This design was run with modified .lib files in place of the original ASAP7 PDK's. Gate delays, capacitances and power were changed (see the excerpt below), so these are not the results of the original ASAP7. The PDK's .lef, .gds and wire RC files are unchanged.

`src/rtl/seq_shift_add_mult_ctrl_pkg.sv`:
```
// Shared types and constants for the sequential shift-and-add multiplier.
package mult_pkg;

    typedef enum logic [1:0] {
        S_IDLE = 2'd0,
        S_RUN  = 2'd1,
        S_DONE = 2'd2
    } state_t;

    localparam int DEF_WIDTH = 4;
    localparam int DEF_TRUNC = 0;

    // Counter must be able to hold the iteration index up to WIDTH.
    function automatic int cnt_width(input int w);
        return $clog2(w + 1);
    endfunction

endpackage

```
`src/rtl/add4_rca.sv`:
```
// Combinational WIDTH-bit ripple-carry adder assembled from full-adder cells.
module add4_rca #(
    parameter int WIDTH = 4
) (
    input  logic [WIDTH-1:0] a,
    input  logic [WIDTH-1:0] b,
    input  logic             cin,
    output logic [WIDTH-1:0] sum,
    output logic             cout
);

    logic [WIDTH:0] w_c;

    assign w_c[0] = cin;

    for (genvar i = 0; i < WIDTH; i++) begin : g_fa
        assign sum[i]    = a[i] ^ b[i] ^ w_c[i];
        assign w_c[i+1]  = (a[i] & b[i]) | (w_c[i] & (a[i] ^ b[i]));
    end

    assign cout = w_c[WIDTH];

endmodule

```
`src/rtl/seq_shift_add_mult_ctrl.sv`:
```
// Shift-and-add unsigned multiplier: one add and one right shift per RUN cycle,
// with optional skipping of the TRUNC lowest partial products.
module seq_shift_add_mult_ctrl
    import mult_pkg::*;
#(
    parameter int WIDTH = DEF_WIDTH,
    parameter int TRUNC = DEF_TRUNC
) (
    input  logic               clk,
    input  logic               rst_n,
    input  logic               start,
    input  logic [WIDTH-1:0]   a,
    input  logic [WIDTH-1:0]   b,
    output logic               busy,
    output logic               done,
    output logic [2*WIDTH-1:0] product,
    output state_t             dbg_state,
    output logic               dbg_carry
);

    localparam int             CW   = cnt_width(WIDTH);
    localparam logic [CW-1:0]  LAST = CW'(WIDTH - 1);

    state_t             r_state;
    state_t             w_state_nxt;
    logic [WIDTH-1:0]   r_m;
    logic [WIDTH-1:0]   r_acc;
    logic [WIDTH-1:0]   r_q;
    logic               r_c;
    logic [CW-1:0]      r_cnt;
    logic [2*WIDTH-1:0] r_product;

    logic               w_load;
    logic               w_step;
    logic               w_keep;
    logic [WIDTH-1:0]   w_addend;
    logic [WIDTH-1:0]   w_sum;
    logic               w_cout;

    // Partial products of multiplier bits below TRUNC are dropped.
    assign w_keep   = r_q[0] && (int'(r_cnt) >= TRUNC);
    assign w_addend = w_keep ? r_m : '0;

    add4_rca #(.WIDTH(WIDTH)) u_add (
        .a    (r_acc),
        .b    (w_addend),
        .cin  (1'b0),
        .sum  (w_sum),
        .cout (w_cout)
    );

    always_comb begin
        w_state_nxt = r_state;
        w_load      = 1'b0;
        w_step      = 1'b0;
        case (r_state)
            S_IDLE: begin
                if (start) begin
                    w_load      = 1'b1;
                    w_state_nxt = S_RUN;
                end
            end
            S_RUN: begin
                w_step = 1'b1;
                if (r_cnt == LAST) begin
                    w_state_nxt = S_DONE;
                end
            end
            S_DONE: begin
                if (start) begin
                    w_load      = 1'b1;
                    w_state_nxt = S_RUN;
                end else begin
                    w_state_nxt = S_IDLE;
                end
            end
            default: w_state_nxt = S_IDLE;
        endcase
    end

    always_ff @(posedge clk) begin
        if (!rst_n) begin
            r_state   <= S_IDLE;
            r_m       <= '0;
            r_acc     <= '0;
            r_q       <= '0;
            r_c       <= 1'b0;
            r_cnt     <= '0;
            r_product <= '0;
        end else begin
            r_state <= w_state_nxt;
            if (w_load) begin
                r_m   <= a;
                r_q   <= b;
                r_acc <= '0;
                r_c   <= 1'b0;
                r_cnt <= '0;
            end else if (w_step) begin
                // Add and shift {C,ACC,Q} right in the same edge; carry enters the MSB.
                r_c   <= w_cout;
                r_acc <= {w_cout, w_sum[WIDTH-1:1]};
                r_q   <= {w_sum[0], r_q[WIDTH-1:1]};
                r_cnt <= r_cnt + CW'(1);
                if (r_cnt == LAST) begin
                    r_product <= {w_cout, w_sum, r_q[WIDTH-1:1]};
                end
            end
        end
    end

    assign busy      = (r_state == S_RUN);
    assign done      = (r_state == S_DONE);
    assign product   = r_product;
    assign dbg_state = r_state;
    assign dbg_carry = r_c;

endmodule

```
`config.mk`:
```
export PLATFORM = asap7
export DESIGN_NAME = seq_shift_add_mult_ctrl
export DESIGN_NICKNAME = d
export VERILOG_FILES = /design/src/rtl/seq_shift_add_mult_ctrl_pkg.sv /design/src/rtl/add4_rca.sv /design/src/rtl/seq_shift_add_mult_ctrl.sv
export SDC_FILE = /design/constraint.sdc
export NUM_CORES = 1
export LEC_CHECK = 0
export ABC_AREA = 1
export BUFFER_PORTS_ARGS = -buffer_cell BUFx2_ASAP7_75t_R
export CAP_MARGIN = 15
export CORE_UTILIZATION = 45
export CORNER = WC
export DETAILED_ROUTE_END_ITERATION = 10
export PLACE_DENSITY = 0.74
export SYNTH_ARGS = -nofsm -noshare
export SYNTH_HDL_FRONTEND = slang
export SYNTH_SLANG_ARGS = --single-unit
export WC_NLDM_LIB_FILES = /design/modified/asap7sc7p5t_AO_RVT_SS_nldm_211120.lib /design/modified/asap7sc7p5t_INVBUF_RVT_SS_nldm_220122.lib /design/modified/asap7sc7p5t_OA_RVT_SS_nldm_211120.lib /design/modified/asap7sc7p5t_SIMPLE_RVT_SS_nldm_211120.lib /design/modified/asap7sc7p5t_SEQ_RVT_SS_nldm_220123.lib
```
`constraint.sdc`:
```
# times in ps, capacitances in fF
create_clock -name clk -period 275 [get_ports clk]
set_clock_uncertainty 10 [all_clocks]
set_input_delay 27.5 -clock clk [delete_from_list [all_inputs] [get_ports clk]]
set_output_delay 27.5 -clock clk [all_outputs]
set_load 3 [all_outputs]
```
`asap7_excerpts/config.mk`:
```
# Excerpt of asap7/config.mk
# A value set with ?= is a default, which the design's own settings replace.
export DONT_USE_CELLS          = *x1p*_ASAP7* *xp*_ASAP7*
export DONT_USE_CELLS          += SDF* ICG*
export IO_PLACER_H             ?= M4
export IO_PLACER_V             ?= M5
export MIN_ROUTING_LAYER       ?= M2
export MIN_CLK_ROUTING_LAYER   ?= M4
export MAX_ROUTING_LAYER       ?= M7
```
`asap7_excerpts/tech.lef`:
```
# Excerpt of asap7/lef/asap7_tech_1x_201209.lef
LAYER M1
  TYPE ROUTING ;
  DIRECTION VERTICAL ;
  PITCH 0.036 ;
  WIDTH 0.018 ;
END M1
LAYER M2
  TYPE ROUTING ;
  DIRECTION HORIZONTAL ;
  WIDTH 0.018 ;
  PITCH 0.045 0.036 ;
END M2
LAYER M3
  TYPE ROUTING ;
  DIRECTION VERTICAL ;
  PITCH 0.036 ;
  WIDTH 0.018 ;
END M3
LAYER M4
  TYPE ROUTING ;
  DIRECTION HORIZONTAL ;
  PITCH 0.048 ;
  WIDTH 0.024 ;
END M4
LAYER M5
  TYPE ROUTING ;
  DIRECTION VERTICAL ;
  PITCH 0.048 ;
  WIDTH 0.024 ;
END M5
LAYER M6
  TYPE ROUTING ;
  DIRECTION HORIZONTAL ;
  PITCH 0.064 ;
  WIDTH 0.032 ;
END M6
LAYER M7
  TYPE ROUTING ;
  DIRECTION VERTICAL ;
  PITCH 0.064 ;
  WIDTH 0.032 ;
  TYPE ROUTING ;
  DIRECTION VERTICAL ;
END M7
# Excerpt of asap7/lef/asap7sc7p5t_28_R_1x_220121a.lef
SITE asap7sc7p5t
  CLASS CORE ;
  SIZE 0.054 BY 0.270 ;
END asap7sc7p5t
```
`asap7_excerpts/setRC.tcl`:
```
# Excerpt of asap7/setRC.tcl
# Resistance in kohm and capacitance in fF, per um of wire. Final timing uses extracted values instead.
set_layer_rc -layer M2 -resistance 4.62311E-02 -capacitance 1.84542E-01
set_layer_rc -layer M3 -resistance 3.63251E-02 -capacitance 1.53955E-01
set_layer_rc -layer M4 -resistance 2.03083E-02 -capacitance 1.89434E-01
set_layer_rc -layer M5 -resistance 1.93005E-02 -capacitance 1.71593E-01
set_layer_rc -layer M6 -resistance 1.18619E-02 -capacitance 1.76146E-01
set_layer_rc -layer M7 -resistance 1.25311E-02 -capacitance 1.47030E-01
set_wire_rc -signal -resistance 3.23151E-02 -capacitance 1.73323E-01
set_wire_rc -clock -resistance 5.13971E-02 -capacitance 1.44549E-01
```
`asap7_excerpts/modified/cells.lib`:
```
/* Modified .lib (not the original ASAP7 values) */
/* Excerpt of the modified library that the flow read. It holds, for a selection of cell families,
   the type with the most instances after synthesis of run 1. Some cells of the worst setup path
   after synthesis of run 1 are included. Delay tables are given for some arcs of that path, cut to
   the rows and columns near its slews and loads. Of an arc's conditions, only those that set its
   delay on the path are kept. Further tables are examples, with their first few index points only.
   Units and nominal conditions, the same in each file, are given once. Everything else is left out.
   */
/* /design/modified/asap7sc7p5t_INVBUF_RVT_SS_nldm_220122.lib (modified) */
library (asap7sc7p5t_INVBUF_RVT_SS_nldm_211120) {
  delay_model : table_lookup;
  capacitive_load_unit (1,ff);
  leakage_power_unit : "1pW";
  time_unit : "1ps";
  voltage_unit : "1V";
  input_threshold_pct_fall : 50;
  input_threshold_pct_rise : 50;
  nom_voltage : 0.63;
  output_threshold_pct_fall : 50;
  output_threshold_pct_rise : 50;
  slew_lower_threshold_pct_fall : 10;
  slew_lower_threshold_pct_rise : 10;
  slew_upper_threshold_pct_fall : 90;
  slew_upper_threshold_pct_rise : 90;
  lu_table_template (delay_template_7x7_x1) {
    variable_1 : input_net_transition;
    variable_2 : total_output_net_capacitance;
  }
  power_lut_template (power_template_7x7_x1) {
    variable_1 : input_transition_time;
    variable_2 : total_output_net_capacitance;
  }
  cell (BUFx2_ASAP7_75t_R) {
    area : 0.0729;
    pin (Y) {
      direction : output;
      function : "A";
      timing () {
        related_pin : "A";
        timing_sense : positive_unate;
        timing_type : combinational;
        cell_rise (delay_template_7x7_x1) {
          index_1 ("10, 20");
          index_2 ("2.88, 5.76");
          values ( \
            "33.2069, 43.2461", \
            "36.9289, 47.0819" \
          );
        }
      }
    }
    pin (A) {
      direction : input;
      capacitance : 0.5065;
    }
  }
  cell (BUFx6f_ASAP7_75t_R) {
    area : 0.1458;
    leakage_power () {
      value : 4978.78;
    }
    pin (Y) {
      direction : output;
      function : "A";
    }
    pin (A) {
      direction : input;
      capacitance : 1.11924;
    }
  }
  cell (INVx1_ASAP7_75t_R) {
    area : 0.04374;
    leakage_power () {
      value : 841.518;
    }
    pin (Y) {
      direction : output;
      function : "!A";
      timing () {
        related_pin : "A";
        timing_sense : negative_unate;
        timing_type : combinational;
        cell_fall (delay_template_7x7_x1) {
          index_1 ("40, 80");
          index_2 ("0.72, 1.44, 2.88");
          values ( \
            "12.9333, 16.9441, 22.9854", \
            "17.4417, 23.2235, 31.7" \
          );
        }
      }
      internal_power () {
        related_pin : "A";
        rise_power (power_template_7x7_x1) {
          index_1 ("5, 10");
          index_2 ("0.72, 1.44, 2.88");
          values ( \
            "0.104507, 0.106121, 0.107268", \
            "0.10152, 0.10382, 0.105171" \
          );
        }
      }
    }
    pin (A) {
      direction : input;
      capacitance : 0.711882;
    }
  }
}
/* /design/modified/asap7sc7p5t_OA_RVT_SS_nldm_211120.lib (modified) */
library (asap7sc7p5t_OA_RVT_SS_nldm_211120) {
  lu_table_template (delay_template_7x7_x1) {
    variable_1 : input_net_transition;
    variable_2 : total_output_net_capacitance;
  }
  power_lut_template (power_template_7x7_x1) {
    variable_1 : input_transition_time;
    variable_2 : total_output_net_capacitance;
  }
  cell (OA21x2_ASAP7_75t_R) {
    area : 0.10206;
    pin (Y) {
      direction : output;
      function : "(A1 * B) + (A2 * B)";
      timing () {
        related_pin : "A1";
        timing_sense : positive_unate;
        timing_type : combinational;
        cell_rise (delay_template_7x7_x1) {
          index_1 ("40, 80");
          index_2 ("1.44, 2.88");
          values ( \
            "25.0333, 28.4906", \
            "31.2689, 34.7933" \
          );
        }
      }
    }
    pin (A1) {
      direction : input;
      capacitance : 0.466835;
    }
    pin (A2) {
      direction : input;
      capacitance : 0.494061;
    }
    pin (B) {
      direction : input;
      capacitance : 0.483763;
    }
  }
  cell (OAI21x1_ASAP7_75t_R) {
    area : 0.11664;
    leakage_power () {
      value : 3245.66;
    }
    pin (Y) {
      direction : output;
      function : "(!A1 * !A2) + (!B)";
      internal_power () {
        related_pin : "B";
        when : "(!A1 * A2)";
        rise_power (power_template_7x7_x1) {
          index_1 ("5, 10");
          index_2 ("0.72, 1.44, 2.88");
          values ( \
            "0.273329, 0.276749, 0.279749", \
            "0.26847, 0.271883, 0.276721" \
          );
        }
      }
    }
    pin (A1) {
      direction : input;
      capacitance : 0.935698;
    }
    pin (A2) {
      direction : input;
      capacitance : 0.795674;
    }
    pin (B) {
      direction : input;
      capacitance : 1.06248;
    }
  }
}
/* /design/modified/asap7sc7p5t_SIMPLE_RVT_SS_nldm_211120.lib (modified) */
library (asap7sc7p5t_SIMPLE_RVT_SS_nldm_211120) {
  lu_table_template (delay_template_7x7_x1) {
    variable_1 : input_net_transition;
    variable_2 : total_output_net_capacitance;
  }
  cell (AND3x1_ASAP7_75t_R) {
    area : 0.08748;
    leakage_power () {
      value : 2110.92;
    }
    pin (Y) {
      direction : output;
      function : "(A * B * C)";
      timing () {
        related_pin : "A";
        timing_sense : positive_unate;
        timing_type : combinational;
        cell_rise (delay_template_7x7_x1) {
          index_1 ("5, 10, 20");
          index_2 ("0.72, 1.44");
          values ( \
            "17.7996, 21.0377", \
            "18.4715, 21.6905", \
            "20.0116, 23.24" \
          );
        }
      }
    }
    pin (A) {
      direction : input;
      capacitance : 0.554155;
    }
    pin (B) {
      direction : input;
      capacitance : 0.516244;
    }
    pin (C) {
      direction : input;
      capacitance : 0.515446;
    }
  }
  cell (FAx1_ASAP7_75t_R) {
    area : 0.20412;
    leakage_power () {
      value : 2701.63;
    }
    pin (CON) {
      direction : output;
      function : "(!A * !B) + (!A * !CI) + (!B * !CI)";
      timing () {
        related_pin : "B";
        timing_sense : negative_unate;
        timing_type : combinational;
        when : "(!A * CI)";
        cell_rise (delay_template_7x7_x1) {
          index_1 ("10, 20, 40");
          index_2 ("0.72, 1.44, 2.88");
          values ( \
            "23.4902, 30.3183, 43.6979", \
            "25.3951, 32.2866, 45.9234", \
            "29.7135, 36.6009, 50.047" \
          );
        }
      }
    }
    pin (SN) {
      direction : output;
      function : "(A * B * !CI) + (A * !B * CI) + (!A * B * CI) + (!A * !B * !CI)";
    }
    pin (A) {
      direction : input;
      capacitance : 1.78231;
    }
    pin (B) {
      direction : input;
      capacitance : 1.95016;
    }
    pin (CI) {
      direction : input;
      capacitance : 1.47987;
    }
  }
  cell (NAND2x1_ASAP7_75t_R) {
    area : 0.08748;
    leakage_power () {
      value : 1397.26;
    }
    pin (Y) {
      direction : output;
      function : "(!A) + (!B)";
      timing () {
        related_pin : "A";
        timing_sense : negative_unate;
        timing_type : combinational;
        cell_rise (delay_template_7x7_x1) {
          index_1 ("5, 10, 20");
          index_2 ("0.72, 1.44");
          values ( \
            "9.96349, 13.1228", \
            "11.0579, 14.2443", \
            "13.4127, 16.5797" \
          );
        }
      }
    }
    pin (A) {
      direction : input;
      capacitance : 0.813911;
    }
    pin (B) {
      direction : input;
      capacitance : 0.813511;
    }
  }
  cell (NOR2x1_ASAP7_75t_R) {
    area : 0.08748;
    leakage_power () {
      value : 1582.46;
    }
    pin (Y) {
      direction : output;
      function : "(!A * !B)";
    }
    pin (A) {
      direction : input;
      capacitance : 0.874391;
    }
    pin (B) {
      direction : input;
      capacitance : 0.888758;
    }
  }
  cell (NOR3x1_ASAP7_75t_R) {
    area : 0.16038;
    pin (Y) {
      direction : output;
      function : "(!A * !B * !C)";
      timing () {
        related_pin : "A";
        timing_sense : negative_unate;
        timing_type : combinational;
        cell_fall (delay_template_7x7_x1) {
          index_1 ("20, 40, 80, 160");
          index_2 ("1.44, 2.88, 5.76, 11.52");
          values ( \
            "14.1919, 19.1941, 28.8201, 47.9426", \
            "18.9162, 24.3176, 33.8907, 52.9506", \
            "25.676, 33.0626, 44.393, 63.2318", \
            "35.3618, 45.6513, 60.9567, 84.4145" \
          );
        }
      }
    }
    pin (A) {
      direction : input;
      capacitance : 1.15008;
    }
    pin (B) {
      direction : input;
      capacitance : 1.11484;
    }
    pin (C) {
      direction : input;
      capacitance : 1.07288;
    }
  }
  cell (OR2x2_ASAP7_75t_R) {
    area : 0.08748;
    leakage_power () {
      value : 1668.63;
    }
    pin (Y) {
      direction : output;
      function : "(A) + (B)";
      timing () {
        related_pin : "A";
        timing_sense : positive_unate;
        timing_type : combinational;
        cell_rise (delay_template_7x7_x1) {
          index_1 ("5, 10");
          index_2 ("1.44, 2.88, 5.76");
          values ( \
            "16.698, 20.0945, 26.2419", \
            "17.9033, 21.2966, 27.4634" \
          );
        }
      }
    }
    pin (A) {
      direction : input;
      capacitance : 0.383158;
    }
    pin (B) {
      direction : input;
      capacitance : 0.394325;
    }
  }
}
/* /design/modified/asap7sc7p5t_SEQ_RVT_SS_nldm_220123.lib (modified) */
library (asap7sc7p5t_SEQ_RVT_SS_nldm_220123) {
  lu_table_template (delay_template_7x7) {
    variable_1 : input_net_transition;
    variable_2 : total_output_net_capacitance;
  }
  power_lut_template (passive_power_template_7x1) {
    variable_1 : input_transition_time;
  }
  cell (DFFHQNx1_ASAP7_75t_R) {
    area : 0.2916;
    leakage_power () {
      value : 5603.87;
    }
    pin (QN) {
      direction : output;
      function : "IQN";
      timing () {
        related_pin : "CLK";
        timing_sense : non_unate;
        timing_type : rising_edge;
        cell_rise (delay_template_7x7) {
          index_1 ("5, 10, 20");
          index_2 ("0.72, 1.44");
          values ( \
            "43.4029, 48.2169", \
            "44.5413, 49.352", \
            "46.8598, 51.6674" \
          );
        }
      }
    }
    pin (CLK) {
      direction : input;
      capacitance : 0.553831;
      internal_power () {
        when : "(!D * !QN)";
        fall_power (passive_power_template_7x1) {
          index_1 ("5, 10, 20");
          values ( \
            "0.735622, 0.732194, 0.725516" \
          );
        }
      }
    }
    pin (D) {
      direction : input;
      capacitance : 0.65066;
    }
    ff (IQN,IQNN) {
      clocked_on : "CLK";
      next_state : "!D";
    }
  }
}
```
# results with the modified .lib
After elaboration in Yosys (flattened, before gate mapping)
Cells that the tools add are included.

storage, ports and cells
  flip-flop bits (word level) = 26
  bits of input ports = 11
  logic and storage cells = 48

cells by class
  $add $sub $neg = 1
  eq/ne operators = 5
  multiplexer cells = 10
  bitwise gates (word level) = 19
  reductions and logical operators = 6

operators with widths
  kind                 count
  $mux 4               3
  $and 1x1->1          7
  $xor 1x1->1          7
  $pmux 2 s3           1
  $mux 1               4
  $mux 2               2
  $reduce_or 2->1      2
  $add 3x1->3 const B  1
  $eq 3x2->1 const B   1
  $or 1x1->1           3
  $reduce_and 3->1     1
  $eq 2x1->1 const B   1
  $eq 2x2->1 const B   1
  $logic_not 2->1      1
  $ne 2x1->1 const B   1
  $ne 2x2->1 const B   1
  $not 1->1            2
  $reduce_and 2->1     1
  $reduce_bool 2->1    1

Depth between registers and ports, before layout
Gate-level depths: netlist of run 1.

  word-level depth = 8
  mapped depth = 8
  depth with buffers taken out = 7

Cells and area by module
A second synthesis of run 1 with hierarchy kept.

unflattened totals
  cells, all modules = 163
  area total of the unflattened synthesis = 20.222 µm²

modules (own cells, without submodules)
  module                   times used  cells an instance  area an instance (µm²)  sequential area each (µm²)
  seq_shift_add_mult_ctrl  1           151                18.939                  7.290
  add4_rca                 1           12                 1.283                   0.000

Worst setup path after synthesis of run 1
Ideal clock, no wire load.

  path kind = reg2reg
  start point = register r_q[0]
  end point = register r_acc[2]
  arrival time = 285.1 ps
  slack = -37.2 ps
  stages on the path, launching flop included = 8
  path buffers = 1
  clock period less this slack = 312.2 ps
  path through = DFFHQNx1 -> BUFx2 -> NOR3x1 -> FAx1 -> INVx1 -> FAx1 -> FAx1 -> OA21x2

on the way
  cells in the longest elaborated chain, start to end = 7
  elaborated cells between the ends (all ways) = 12

ends and longest elaborated chain
  element                                     line                            RTL
  start, declared                             seq_shift_add_mult_ctrl.sv:28   logic [WIDTH-1:0] r_q;
  start signal, assigned                      seq_shift_add_mult_ctrl.sv:102  r_q <= {w_sum[0], r_q[WIDTH-1:1]};
  $mux 4 *                                    seq_shift_add_mult_ctrl.sv:42   assign w_addend = w_keep ? r_m : '0;
  $and 1x1->1 or $xor 1x1->1 (tied branches)  add4_rca.sv:18                  assign w_c[i+1] = (a[i] & b[i]) | (w_c[i] & (a[i] ^ b[i]));
  $and 1x1->1                                 add4_rca.sv:18
  $or 1x1->1                                  add4_rca.sv:18
  $and 1x1->1                                 add4_rca.sv:18
  $or 1x1->1                                  add4_rca.sv:18
  $xor 1x1->1 *                               add4_rca.sv:17                  assign sum[i] = a[i] ^ b[i] ^ w_c[i];
  named net u_add.sum[3]                      add4_rca.sv:8                   output logic [WIDTH-1:0] sum,
  end signal, assigned                        seq_shift_add_mult_ctrl.sv:101  r_acc <= {w_cout, w_sum[WIDTH-1:1]};
  end, declared                               seq_shift_add_mult_ctrl.sv:27   logic [WIDTH-1:0] r_acc;

Mark *: on every way through the listed nets, which the timed path passes. The rest lies on a longest branch.
A chain may end at the register's enable or synchronous reset.

Final worst setup path of run 1
Ends and elaborated chain as after synthesis.

The excerpt's cells in the synthesized netlist of run 1
instances and area
  cell type                      count  total area (µm²)
  INVx1                          34     1.487
  DFFHQNx1                       25     7.290
  OAI21x1                        16     1.866
  NAND2x1                        16     1.400
  NOR2x1                         14     1.225
  OA21x2                         6      0.612
  AND3x1                         6      0.525
  BUFx6f                         5      0.729
  FAx1                           3      0.612
  BUFx2                          3      0.219
  OR2x2                          2      0.175
  NOR3x1                         1      0.160
  types not in the excerpt (11)  26     3.237
  total                          157    19.537

Cell delays on the worst setup path before layout of run 1
Ideal clock, no wire load.

launch
  path kind = reg2reg
  clock arrival at the launching flip-flop = 0.0 ps

arc by arc
  cell type  pins       edge in and out  input slew (ps)  output load (fF)  arc delay (ps)  arrival at the output (ps)
  DFFHQNx1   CLK -> QN  rise -> rise     0.0              0.51              40.8            40.8
  BUFx2      A -> Y     rise -> rise     15.6             4.89              42.4            83.2
  NOR3x1     A -> Y     rise -> fall     42.3             3.63              27.3            110.5
  FAx1       B -> CON   fall -> rise     36.0             0.71              28.8            139.3
  INVx1      A -> Y     rise -> fall     40.8             1.95              19.2            158.5
  FAx1       B -> CON   fall -> rise     20.7             1.95              37.3            195.8
  FAx1       B -> SN    rise -> rise     62.4             1.40              62.8            258.5
  OA21x2     A1 -> Y    rise -> rise     62.3             0.65              26.6            285.1

at the end point
  arrival time = 285.1 ps
  required time = 247.9 ps
  slack = -37.2 ps

# results with the modified .lib
==> qor.tcl, run 1 <==
set qor(run_status) {finished, violations left}
set qor(failing_checks) {setup timing}
set qor(hpwl_um) 233
set qor(startpoint_type_of_the_worst_setup_path) {flop}
set qor(report.final.slew_viol_count) 0
set qor(mostFrequentLayoutCell) {BUFx2_ASAP7_75t_R}
set qor(worst_r2r_endpoint) {r_acc[2]}
set qor(design.final.nets) 219
set qor(final_cell_mix) {52 x BUFx2_ASAP7_75t_R, 34 x INVx1_ASAP7_75t_R, 25 x DFFHQNx1_ASAP7_75t_R, 16 x NAND2x1_ASAP7_75t_R, 16 x OAI21x1_ASAP7_75t_R}
set qor(slew-limit-headroom_pct) 72.6
set qor(timing.reg2reg.worst_path_depth) 6
set qor(routed-via-count) 1299
set qor(critical_path.most_common_cell) {FAx1_ASAP7_75t_R}
set qor(die_area_um2) 73.8
set qor(globalplace.congestion) 0.479
set qor(grt_pass1_wl_um) 552
set qor(synth_nets) 171
set qor(cts_root_buffer) {BUFx2_ASAP7_75t_R}
set qor(min-delay-path-class) {primary input to flop}
set qor(grt_start_max_net_pins) 16
set qor(grt.overflow.total) 0
set qor(m4_wire_length_um) 20
set qor(final_layout_size_suffix_gt1_share_pct) 44.6
set qor(buffer_ports.inserted) 23
set qor(m2Wirelength_um) 112
set qor(fp.coreArea_um2) 42.3
set qor(setup_tns_ps) -23.0
set qor(post-route-period-util_pct) 104
set qor(clk_pin_slew_worst_paths_ps) 88
set qor(finalWorstSetupSlack_ps) -10.5
set qor(cp_top_family) {adder cells}
set qor(drt_iter0_drc) 20
set qor(tightestPinTransition_ps) 87.8
set qor(power.density_nw_per_um2) 10200
set qor(worst_skew_pair.late_latency_ps) 87
set qor(number_of_global_route_vias_before_repair) 1353
set qor(finalWorstPathRequiredPeriod_ps) 286
set qor(path_max_fanout) 3
set qor(deepest_level_of_the_cts_h_tree) 1
set qor(detailedRoute.firstPassIterationCount) 2
set qor(critical_path.slowest_cell) {DFFHQNx1_ASAP7_75t_R}
set qor(die_height_um) 8.59
set qor(wp_data_arrival_ps) 356
set qor(cp_data_required_time_ps) 345
set qor(cts_tree) {built}
set qor(synthesized_instance_count) 157
set qor(initial_util_pct) 46.1
set qor(syn_area_um2) 19.5
set qor(worst-r2r-setup-slack_ps) -11
set qor(regToRegStartpoint) {r_q[0]}
set qor(worst_path_largest_cell_delay_ps) 80
set qor(route.m3.wl_um) 164
set qor(drt_drc_violations_left) 0
set qor(ir_worst_vdd_mv) 2.40
set qor(cts_inserted_buffers) 3
set qor(grt_setup_unrepaired) {yes}
set qor(clock_tree.buffer_depth) 2
set qor(whs_endpoint) {r_q[3]}
set qor(hold_path_startpoint) {rst_n}
set qor(cp_endpoint_kind) {flop}
set qor(ant_nets) 0
set qor(synthToLayoutAreaGrowth_pct) 23.9
set qor(report.final.hold_viol_count) 0
set qor(die_w_um) 8.59
set qor(total_number_of_yosys_warnings) 1
set qor(postSynthAreaPerCell_um2) 0.124
set qor(clock.fmax_ghz) 3.50
set qor(timing_worst_setup_path_type) {flop to flop}
set qor(cellLeakagePower_nw) 401
set qor(synth_seq_cells) 25
set qor(setup_viol_count_final) 3
set qor(routedWlPerCell_um) 1.25
set qor(min_path_cells) 5
set qor(global_route.usage.total_pct) 5.70
set qor(antennaDiodeCount) 0
set qor(cts_num_sinks) 25
set qor(crit_chain) {NOR2x2, FAx1, INVx1, FAx1, FAx1, OA21x2}
set qor(finish.utilization_pct) 57.2
set qor(timing.critical_path.buf_inv) 1
set qor(detailed_route_wl_um) 314
set qor(viasPerCell) 5.15
set qor(maxCapViolCount) 0
set qor(synth_sequential_area_ratio_pct) 37.3
set qor(top_level_ports) 24
set qor(netlist-cell-type-count) 23
set qor(core.rowCount) 24
==> metal layers <==
metal	track usage (%)	vias to the layer above	part of all wire [%]
M5	2.53	0	5.1
M7	0	-	0
M2	11.1	675	36
M4	1.81	18	6.4
M6	0	0	0
M3	12.1	52	52
M1	-	554	-
==> cell families (layout without fill, tap and decap cells) <==
family,Yosys count,after routing,share of synthesized area [%]
and+or+nand+nor,47,47,23.3
AOI/OAI and AO/OA,31,31,18.2
DFF,25,25,37.3
adders and majority gates,3,3,3.13
buffers and inverters,51,98,18.1
==> where the power goes <==
group          internal [mW]  switching [mW]
registers              0.147         0.00411
logic                 0.0277          0.0178
clock network         0.0174          0.0323
total                  0.192          0.0542
==> timing repair <==
| action | 4_1_cts | 5_1_grt |
|---|---|---|
| hold endpoints to repair | 13 | 0 |
| endpoints found under the setup margin | 4 | 8 |
| pin swaps | 2 | 1 |
| resized for setup | 4 | 9 |
| hold buffers | 21 | 0 |
| setup buffers | 6 | 1 |
==> worst max-delay path by stage <==
stage,cells past startpoint,end,startpoint,slack (ps)
CTS,6,r_acc[2],r_q[0],-11
detailed placement,5,r_acc[2],r_q[0],-6
finish,6,r_acc[2],r_q[0],-11
floorplan,7,r_acc[2],r_q[0],-0.6
global route,6,r_acc[2],r_q[0],-21
global placement,6,r_acc[2],r_q[0],5
==> cell type report <==
| type | count | area [um2] |
|---|---|---|
| Tap cell | 48 | 1.40 |
| Inverter | 36 | 1.62 |
| Clock inverter | 1 | 0.0875 |
| Fill cell | 223 | 18.1 |
| Sequential cell | 25 | 7.29 |
| Clock buffer | 3 | 0.219 |
| Timing Repair Buffer | 58 | 4.62 |
| Multi-Input combinational cell | 81 | 8.97 |
==> state kept, by name, summed over array words and instances (netlist names) <==
signal     cells
product        8
r_acc          4
r_m            4
r_q            4
r_cnt          3
dbg_state      2
==> stage by stage <==
step | hold slack [ps] | power, mW | setup WS, ps | cells | cell area [um2]
after global routing | 9.89 | 0.251 | -20.5 | 252 | 24.2
after floorplan | 33.2 | 0.195 | -0.586 | 157 | 19.8
final | 8.73 | 0.246 | -10.5 | 252 | 24.2
after global placement | 34.8 | 0.191 | 4.57 | 220 | 21.4
after detailed placement | 35.4 | 0.191 | -5.99 | 220 | 21.4
after CTS | 8.81 | 0.245 | -10.9 | 251 | 23.8
==> cells in the mapped netlist <==
master | instances | area (um2)
AND3x2_ASAP7_75t_R | 1 | 0.102
INVx2_ASAP7_75t_R | 1 | 0.0583
NOR3x1_ASAP7_75t_R | 1 | 0.160
BUFx3_ASAP7_75t_R | 5 | 0.437
NAND2x2_ASAP7_75t_R | 4 | 0.583
BUFx12f_ASAP7_75t_R | 2 | 0.525
NAND2x1_ASAP7_75t_R | 16 | 1.40
AND2x4_ASAP7_75t_R | 1 | 0.146
INVx1_ASAP7_75t_R | 34 | 1.49
NOR2x2_ASAP7_75t_R | 1 | 0.146
OR2x2_ASAP7_75t_R | 2 | 0.175
AND3x1_ASAP7_75t_R | 6 | 0.525
INVx3_ASAP7_75t_R | 1 | 0.0729
OA21x2_ASAP7_75t_R | 6 | 0.612
FAx1_ASAP7_75t_R | 3 | 0.612
DFFHQNx1_ASAP7_75t_R | 25 | 7.29
OAI21x1_ASAP7_75t_R | 16 | 1.87
OAI22x1_ASAP7_75t_R | 1 | 0.146
BUFx2_ASAP7_75t_R | 3 | 0.219
OA211x2_ASAP7_75t_R | 8 | 0.933
AND2x2_ASAP7_75t_R | 1 | 0.0875
BUFx6f_ASAP7_75t_R | 5 | 0.729
NOR2x1_ASAP7_75t_R | 14 | 1.22
==> worst register-to-register path, stage by stage, from the launching register on <==
cell and delay [ps]:
DFFHQNx1_ASAP7_75t_R 80, NOR2x2_ASAP7_75t_R 21, FAx1_ASAP7_75t_R 26, INVx1_ASAP7_75t_R 18
FAx1_ASAP7_75t_R 30, FAx1_ASAP7_75t_R 67, OA21x2_ASAP7_75t_R 28
(Power assumes the default switching activity.)
==> run 2: changes to the inputs <==
Settings changed: REMOVE_ABC_BUFFERS set to 1.
# results with the modified .lib
==> run 2 against run 1 <==
Net effect: clock power increased by 11%; cell area decreased by 3.9%; sequential power about the same; wire length decreased by 7.6%; the flow now finishes without violations; global-route usage decreased by 0.43 points; highest routed layer unchanged.
==> qor.tcl, run 2 (synthesis gave the netlist of run 1 again) <==
set qor(power.density_nw_per_um2) 10600 ;# was 10200 nW/um2
set qor(dp.cells) 219 ;# was 220
set qor(area.sequential_um2) 7.29 ;# unchanged
set qor(grt_start_max_net_pins) 16 ;# unchanged
set qor(slew-limit-headroom_pct) 63.3 ;# was 72.6%
set qor(post-route-period-util_pct) 99.2 ;# was 104%
set qor(cts_num_sinks) 25 ;# unchanged
set qor(hpwl_um) 224 ;# was 233 um
set qor(grt_setup_unrepaired) {yes} ;# unchanged
set qor(cp_endpoint_kind) {flop} ;# unchanged
set qor(grt_pass1_wl_um) 510 ;# was 552 um
set qor(drt_drc_violations_left) 0 ;# unchanged
set qor(startpoint_type_of_the_worst_setup_path) {flop} ;# unchanged
set qor(routed-via-count) 1234 ;# was 1299
set qor(totalPowerFinal_uw) 246 ;# about the same
set qor(detailed_route_wl_um) 290 ;# was 314 um
set qor(tightestPinTransition_ps) 117 ;# was 87.8 ps
set qor(cts_tree) {built} ;# unchanged
set qor(report.final.slew_viol_count) 0 ;# unchanged
set qor(run_status) {complete, no violations} ;# was finished, violations left
set qor(antennaDiodeCount) 0 ;# unchanged
set qor(cts_root_buffer) {BUFx2_ASAP7_75t_R} ;# unchanged
set qor(drt_iter0_drc) 31 ;# was 20
set qor(clock_tree.buffer_depth) 2 ;# unchanged
set qor(timing.critical_path.buf_inv) 1 ;# unchanged
set qor(worst_setup_startpoint) {r_q[0]} ;# unchanged
set qor(setup_viol_count_final) 0 ;# was 3
set qor(initial_util_pct) 46.1 ;# unchanged
set qor(min-delay-path-class) {primary input to flop} ;# unchanged
set qor(critical_path.slowest_cell) {DFFHQNx1_ASAP7_75t_R} ;# unchanged
set qor(die_w_um) 8.59 ;# unchanged
set qor(multiInputGateArea_um2) 8.72 ;# was 8.97 um2
set qor(crit_chain) {NOR3x1, FAx1, INVx1, FAx1, FAx1, OAI21x1, NOR2x1} ;# was NOR2x2, FAx1, INVx1, FAx1, FAx1, OA21x2
set qor(buffer_ports.inserted) 23 ;# unchanged
set qor(m2Wirelength_um) 115 ;# was 112 um
set qor(mostFrequentLayoutCell) {BUFx2_ASAP7_75t_R} ;# unchanged
set qor(cts_inserted_buffers) 3 ;# unchanged
set qor(m4_wire_length_um) 16 ;# was 20 um
set qor(final_layout_size_suffix_gt1_share_pct) 41.4 ;# was 44.6%
set qor(hold_path_startpoint) {b[0]} ;# was rst_n
set qor(die_area_um2) 73.8 ;# unchanged
set qor(synthToLayoutAreaGrowth_pct) 19.0 ;# was 23.9%
set qor(globalplace.congestion) 0.478 ;# was 0.479
set qor(die_height_um) 8.59 ;# unchanged
set qor(detailedPlace.worstSlack_ps) -11.4 ;# was -5.99 ps
set qor(viasPerCell) 5.02 ;# was 5.15
set qor(ir_worst_vdd_mv) 2.66 ;# was 2.40 mV
set qor(clock.fmax_ghz) 3.67 ;# was 3.50 GHz
set qor(finalWorstSetupSlack_ps) 2.22 ;# was -10.5 ps
set qor(num-fill-cells) 228 ;# was 223
set qor(clk_pin_slew_worst_paths_ps) 80 ;# was 88 ps
set qor(design.final.nets) 213 ;# was 219
set qor(number_of_global_route_vias_before_repair) 1271 ;# was 1353
set qor(final_cell_mix) {52 x BUFx2_ASAP7_75t_R, 34 x INVx1_ASAP7_75t_R, 25 x DFFHQNx1_ASAP7_75t_R, 16 x NAND2x1_ASAP7_75t_R, 16 x OAI21x1_ASAP7_75t_R} ;# unchanged
set qor(largest_register_ffs) 8 ;# unchanged
set qor(path_max_fanout) 4 ;# was 3
set qor(fp.coreArea_um2) 42.3 ;# unchanged
set qor(cellLeakagePower_nw) 380 ;# was 401 nW
set qor(detailedRoute.firstPassIterationCount) 2 ;# unchanged
set qor(critical_path.most_common_cell) {FAx1_ASAP7_75t_R} ;# unchanged
set qor(wp_data_arrival_ps) 339 ;# was 356 ps
set qor(report.final.hold_viol_count) 0 ;# unchanged
set qor(cp_data_required_time_ps) 341 ;# was 345 ps
set qor(worst_skew_pair.late_latency_ps) 83 ;# was 87 ps
set qor(finalWorstPathRequiredPeriod_ps) 273 ;# was 286 ps
set qor(core.rowCount) 24 ;# unchanged
set qor(deepest_level_of_the_cts_h_tree) 1 ;# unchanged
set qor(cp_top_family) {adder cells} ;# unchanged
set qor(ant_nets) 0 ;# unchanged
set qor(routedWlPerCell_um) 1.18 ;# was 1.25 um
set qor(top_level_ports) 24 ;# unchanged
set qor(worst_path_largest_cell_delay_ps) 72 ;# was 80 ps
set qor(route.m3.wl_um) 146 ;# was 164 um
set qor(maxCapViolCount) 0 ;# unchanged
set qor(regToRegStartpoint) {r_q[0]} ;# unchanged
set qor(fin_cells) 246 ;# was 252
set qor(grt.overflow.total) 0 ;# unchanged
set qor(timing_worst_setup_path_type) {flop to flop} ;# unchanged
set qor(global_route.usage.total_pct) 5.27 ;# was 5.70%
[run 2: path summary, 6_finish.rpt]
path / endpoint / slack [ps] / depth (start not counted)
worst max-delay path: product[6] / 2 / 7
worst min-delay path: r_q[0] / 9 / 5
worst max register to register: product[6] / 2 / 7
worst min register to register: r_cnt[2] / 34 / 1
[run 2: report_power, final]
part           switching [mW]  internal [mW]
Sequential            0.00339          0.146
Combinational          0.0170         0.0245
Clock                  0.0286         0.0263
Total                  0.0490          0.197
[run 2: layout make-up]
| cell class | count | area share (%) |
|---|---|---|
| clock buffer | 4 | 1.44 |
| multi-input combinational | 81 | 37.5 |
| tap | 48 | 6.02 |
| inverter | 36 | 6.96 |
| timing repair buffer | 52 | 16.7 |
| sequential | 25 | 31.3 |
[run 2: routing by layer]
metal  vias to the layer above  global-route usage, %  share of wire (%)
M4                          14                   1.48                5.5
M2                         640                   10.6                 40
M1                         543                      -                  -
M6                           0                      0                  0
M5                           0                   2.41                4.1
M3                          37                   11.0                 50
M7                           -                      0                  0
[run 2: timing repair]
item,4_1_cts,5_1_grt
cloned,0,0
setup buffers,4,1
setup endpoints to repair,4,5
gates resized for setup,2,2
hold endpoints to repair,17,0
pin swaps,8,1
hold buffers,18,0
[run 2: worst register-to-register path, stage delays in order (launching register included)]
cell and delay [ps]:
DFFHQNx1_ASAP7_75t_R 72, NOR3x1_ASAP7_75t_R 24, FAx1_ASAP7_75t_R 25, INVx1_ASAP7_75t_R 18, FAx1_ASAP7_75t_R 31, FAx1_ASAP7_75t_R 63
OAI21x1_ASAP7_75t_R 14, NOR2x1_ASAP7_75t_R 12
[run 2: metrics by stage]
stage	instance area, um2	hold WS (ps)	TNS, ps	util (%)
2_1_floorplan	17.6	17.7	-44.2	-
3_3_place_gp	21.1	34.4	-11.9	49.9
3_5_place_dp	21.1	35.0	-21.7	49.9
4_1_cts	23.1	8.91	0	54.6
5_1_grt	23.3	7.60	-25.9	54.9
6_report	23.3	8.71	0	54.9
==> run 3: changes to the inputs <==
Settings changed: ABC_AREA 1 to unset.
# results with the modified .lib
==> run 3 against run 2 <==
Net effect: the run now ends with setup timing unresolved; fmax down 9.1%; critical path depth grew 1; setup slack got worse by 27 ps; wire length rose by 2.1%; first-iteration DRC count down 90%; utilization is 2.1 points higher; via count rose by 1.4%; die area fell by 6.7%; largest power group unchanged; highest routed layer unchanged.
==> qor.tcl, run 3 <==
set qor(drt_iter0_drc) 3 ;# was 31
set qor(cp_data_required_time_ps) 349 ;# was 341 ps
set qor(drt_drc_violations_left) 0 ;# unchanged
set qor(global_route.usage.total_pct) 5.39 ;# was 5.27%
set qor(total_number_of_yosys_warnings) 1 ;# unchanged
set qor(grt_pass1_wl_um) 466 ;# was 510 um
set qor(post-route-period-util_pct) 109 ;# was 99.2%
set qor(clock_tree.buffer_depth) 2 ;# unchanged
set qor(largest_register_ffs) 8 ;# unchanged
set qor(grt.overflow.total) 0 ;# unchanged
set qor(worst_skew_pair.late_latency_ps) 84 ;# was 83 ps
set qor(dp.cells) 196 ;# was 219
set qor(hold_path_startpoint) {b[3]} ;# was b[0]
set qor(ant_nets) 0 ;# unchanged
set qor(core.rowCount) 23 ;# was 24
set qor(failing_checks) {setup timing}
set qor(critical_path.slowest_cell) {DFFHQNx1_ASAP7_75t_R} ;# unchanged
set qor(final_layout_size_suffix_gt1_share_pct) 57.5 ;# was 41.4%
set qor(cts_root_buffer) {BUFx2_ASAP7_75t_R} ;# unchanged
set qor(num-fill-cells) 187 ;# was 228
set qor(tightestPinTransition_ps) 97.7 ;# was 117 ps
set qor(report.final.slew_viol_count) 0 ;# unchanged
set qor(cp_endpoint_kind) {flop} ;# unchanged
set qor(critical_path.most_common_cell) {FAx1_ASAP7_75t_R} ;# unchanged
set qor(synthMostInstantiatedCell) {DFFHQNx1_ASAP7_75t_R} ;# was INVx1_ASAP7_75t_R
set qor(antennaDiodeCount) 0 ;# unchanged
set qor(worst_setup_startpoint) {r_q[0]} ;# unchanged
set qor(synth_seq_cells) 25 ;# unchanged
set qor(wp_data_arrival_ps) 374 ;# was 339 ps
set qor(setup_viol_count_final) 4 ;# was 0
set qor(fin_cells) 227 ;# was 246
set qor(synth_largest_area_cell) {DFFHQNx1_ASAP7_75t_R} ;# unchanged
set qor(synth.top_cell.area_share_pct) 40.8 ;# was 37.3%
set qor(initial_util_pct) 45.9 ;# was 46.1%
set qor(synthesized_instance_count) 142 ;# was 157
set qor(mostFrequentLayoutCell) {BUFx2_ASAP7_75t_R} ;# unchanged
set qor(deepest_level_of_the_cts_h_tree) 1 ;# unchanged
set qor(die_height_um) 8.30 ;# was 8.59 um
set qor(cellLeakagePower_nw) 394 ;# was 380 nW
set qor(maxCapViolCount) 0 ;# unchanged
set qor(detailed_route_wl_um) 296 ;# was 290 um
set qor(synth.area.top_cells) {DFFHQNx1_ASAP7_75t_R 41%, OA211x2_ASAP7_75t_R 11%, NAND2x1_ASAP7_75t_R 6.9%, OA21x2_ASAP7_75t_R 6.3%, BUFx2_ASAP7_75t_R 5.7%} ;# was DFFHQNx1_ASAP7_75t_R 37%, OAI21x1_ASAP7_75t_R 9.6%, INVx1_ASAP7_75t_R 7.6%, NAND2x1_ASAP7_75t_R 7.2%, NOR2x1_ASAP7_75t_R 6.3%
set qor(power.density_nw_per_um2) 11100 ;# was 10600 nW/um2
set qor(min-delay-path-class) {primary input to flop} ;# unchanged
set qor(clock.fmax_ghz) 3.33 ;# was 3.67 GHz
set qor(viasPerCell) 5.51 ;# was 5.02
set qor(synth-async-reset-ratio_pct) 0 ;# unchanged
set qor(finalWorstSetupSlack_ps) -24.9 ;# was 2.22 ps
set qor(synth_sequential_area_ratio_pct) 40.8 ;# was 37.3%
set qor(grt_setup_unrepaired) {yes} ;# unchanged
set qor(worst_path_largest_cell_delay_ps) 68 ;# was 72 ps
set qor(die_area_um2) 68.8 ;# was 73.8 um2
set qor(regToRegStartpoint) {r_q[0]} ;# unchanged
set qor(crit_chain) {OR3x1, INVx1, FAx1, INVx1, FAx1, FAx1, OR3x1, OA211x2} ;# was NOR3x1, FAx1, INVx1, FAx1, FAx1, OAI21x1, NOR2x1
set qor(ys_dominant_reg_cell) {DFFHQNx1_ASAP7_75t_R} ;# unchanged
set qor(slew-limit-headroom_pct) 69.5 ;# was 63.3%
set qor(die_w_um) 8.30 ;# was 8.59 um
set qor(postSynthAreaPerCell_um2) 0.126 ;# was 0.124 um2
set qor(globalplace.congestion) 0.458 ;# was 0.478
set qor(buffer_ports.inserted) 23 ;# unchanged
set qor(final_cell_mix) {54 x BUFx2_ASAP7_75t_R, 25 x DFFHQNx1_ASAP7_75t_R, 22 x INVx1_ASAP7_75t_R, 17 x OA211x2_ASAP7_75t_R, 12 x NAND2x1_ASAP7_75t_R} ;# was 52 x BUFx2_ASAP7_75t_R, 34 x INVx1_ASAP7_75t_R, 25 x DFFHQNx1_ASAP7_75t_R, 16 x NAND2x1_ASAP7_75t_R, 16 x OAI21x1_ASAP7_75t_R
set qor(cts_inserted_buffers) 3 ;# unchanged
set qor(synth.top_cells.by_count) {25 x DFFHQNx1_ASAP7_75t_R, 23 x INVx1_ASAP7_75t_R, 17 x OA211x2_ASAP7_75t_R} ;# was 34 x INVx1_ASAP7_75t_R, 25 x DFFHQNx1_ASAP7_75t_R, 16 x NAND2x1_ASAP7_75t_R, 16 x OAI21x1_ASAP7_75t_R, 14 x NOR2x1_ASAP7_75t_R
set qor(cts_tree) {built} ;# unchanged
set qor(path_max_fanout) 4 ;# unchanged
set qor(grt_start_max_net_pins) 19 ;# was 16
set qor(top_level_ports) 24 ;# unchanged
set qor(number_of_global_route_vias_before_repair) 1150 ;# was 1271
set qor(hpwl_um) 209 ;# was 224 um
set qor(ir_worst_vdd_mv) 3.65 ;# was 2.66 mV
set qor(startpoint_type_of_the_worst_setup_path) {flop} ;# unchanged
set qor(detailedPlace.worstSlack_ps) -33.0 ;# was -11.4 ps
set qor(netlist-cell-type-count) 22 ;# was 23
set qor(report.final.hold_viol_count) 0 ;# unchanged
set qor(routed-via-count) 1251 ;# was 1234
set qor(finalWorstPathRequiredPeriod_ps) 300 ;# was 273 ps
set qor(timing_worst_setup_path_type) {flop to flop} ;# unchanged
set qor(run_status) {finished, violations left} ;# was complete, no violations
set qor(syn_area_um2) 17.8 ;# was 19.5 um2
set qor(cts_num_sinks) 25 ;# unchanged
set qor(design.final.nets) 196 ;# was 213
set qor(fp.coreArea_um2) 38.9 ;# was 42.3 um2
set qor(routedWlPerCell_um) 1.30 ;# was 1.18 um
set qor(detailedRoute.firstPassIterationCount) 3 ;# was 2
set qor(clk_pin_slew_worst_paths_ps) 76 ;# was 80 ps
set qor(synthToLayoutAreaGrowth_pct) 24.3 ;# was 19.0%
run 3: cell families after synthesis:
group	share of synthesized area, %
buffers and inverters	18.0
AO/OA/AOI/OAI	20.5
AND/OR/NAND/NOR	16.3
flip-flops	40.8
adder cells (fa/ha/maj)	3.43
XOR/XNOR	0.899
run 3: worst max-delay path, delay by kind of cell, from the launching register on:
kind,cells,cell delay [ps]
and+or+nand+nor,2,52
DFF,1,68
adders and majority gates,3,110
buffers and inverters,2,29
AOI/OAI and AO/OA,1,32
run 3: final cells by class:
class | instances | area, um2 | share of cell area (%)
clock buffers | 4 | 0.335 | 1.51
inverters | 25 | 1.15 | 5.19
multi-input cells | 70 | 7.52 | 33.9
flip-flops and latches | 25 | 7.29 | 32.9
well taps | 46 | 1.34 | 6.05
repair buffers | 57 | 4.53 | 20.4
run 3: timing repair:
| action | in CTS | in global routing |
|---|---|---|
| setup buffers | 2 | 9 |
| hold buffers | 15 | 1 |
| endpoints found under the setup margin | 5 | 11 |
| resized for setup | 2 | 10 |
| pin swaps | 6 | 4 |
| endpoints found under the hold margin | 12 | 5 |
run 3: layer usage:
| metal | vias to the layer above | wire [um] | track usage, % |
|---|---|---|---|
| M2 | 655 | 101 | 9.90 |
| M7 | - | 0 | 0 |
| M4 | 22 | 20 | 1.46 |
| M1 | 511 | - | - |
| M6 | 0 | 0 | 0 |
| M5 | 0 | 22 | 3.78 |
| M3 | 63 | 151 | 11.3 |
run 3: worst paths after layout:
path / endpoint / slack (ps) / cells past startpoint
max: r_acc[2] / -25 / 8
max reg2reg: r_acc[2] / -25 / 8
min reg2reg: r_cnt[0] / 53 / 2
min: r_q[3] / 9 / 4
run 3: through the flow:
step / hold WS [ps] / power [mW] / area, um2 / util (%) / setup TNS (ps)
final: 9.37 / 0.246 / 22.2 / 57.0 / -57.5
after detailed placement: 54.3 / 0.185 / 19.3 / 49.6 / -69.0
after global routing: 5.78 / 0.250 / 22.2 / 57.0 / -118
after floorplan: 24.6 / 0.175 / 15.8 / - / -67.6
after CTS: 0.137 / 0.241 / 21.0 / 53.9 / -72.8
after global placement: 52.5 / 0.185 / 19.3 / 49.6 / -50.2
run 3: power breakdown:
group	switching, mW	internal, mW	leakage (nW)	total, mW
Combinational	0.0145	0.0272	272	0.0420
Clock	0.0288	0.0263	4.36	0.0551
Sequential	0.00251	0.146	118	0.149
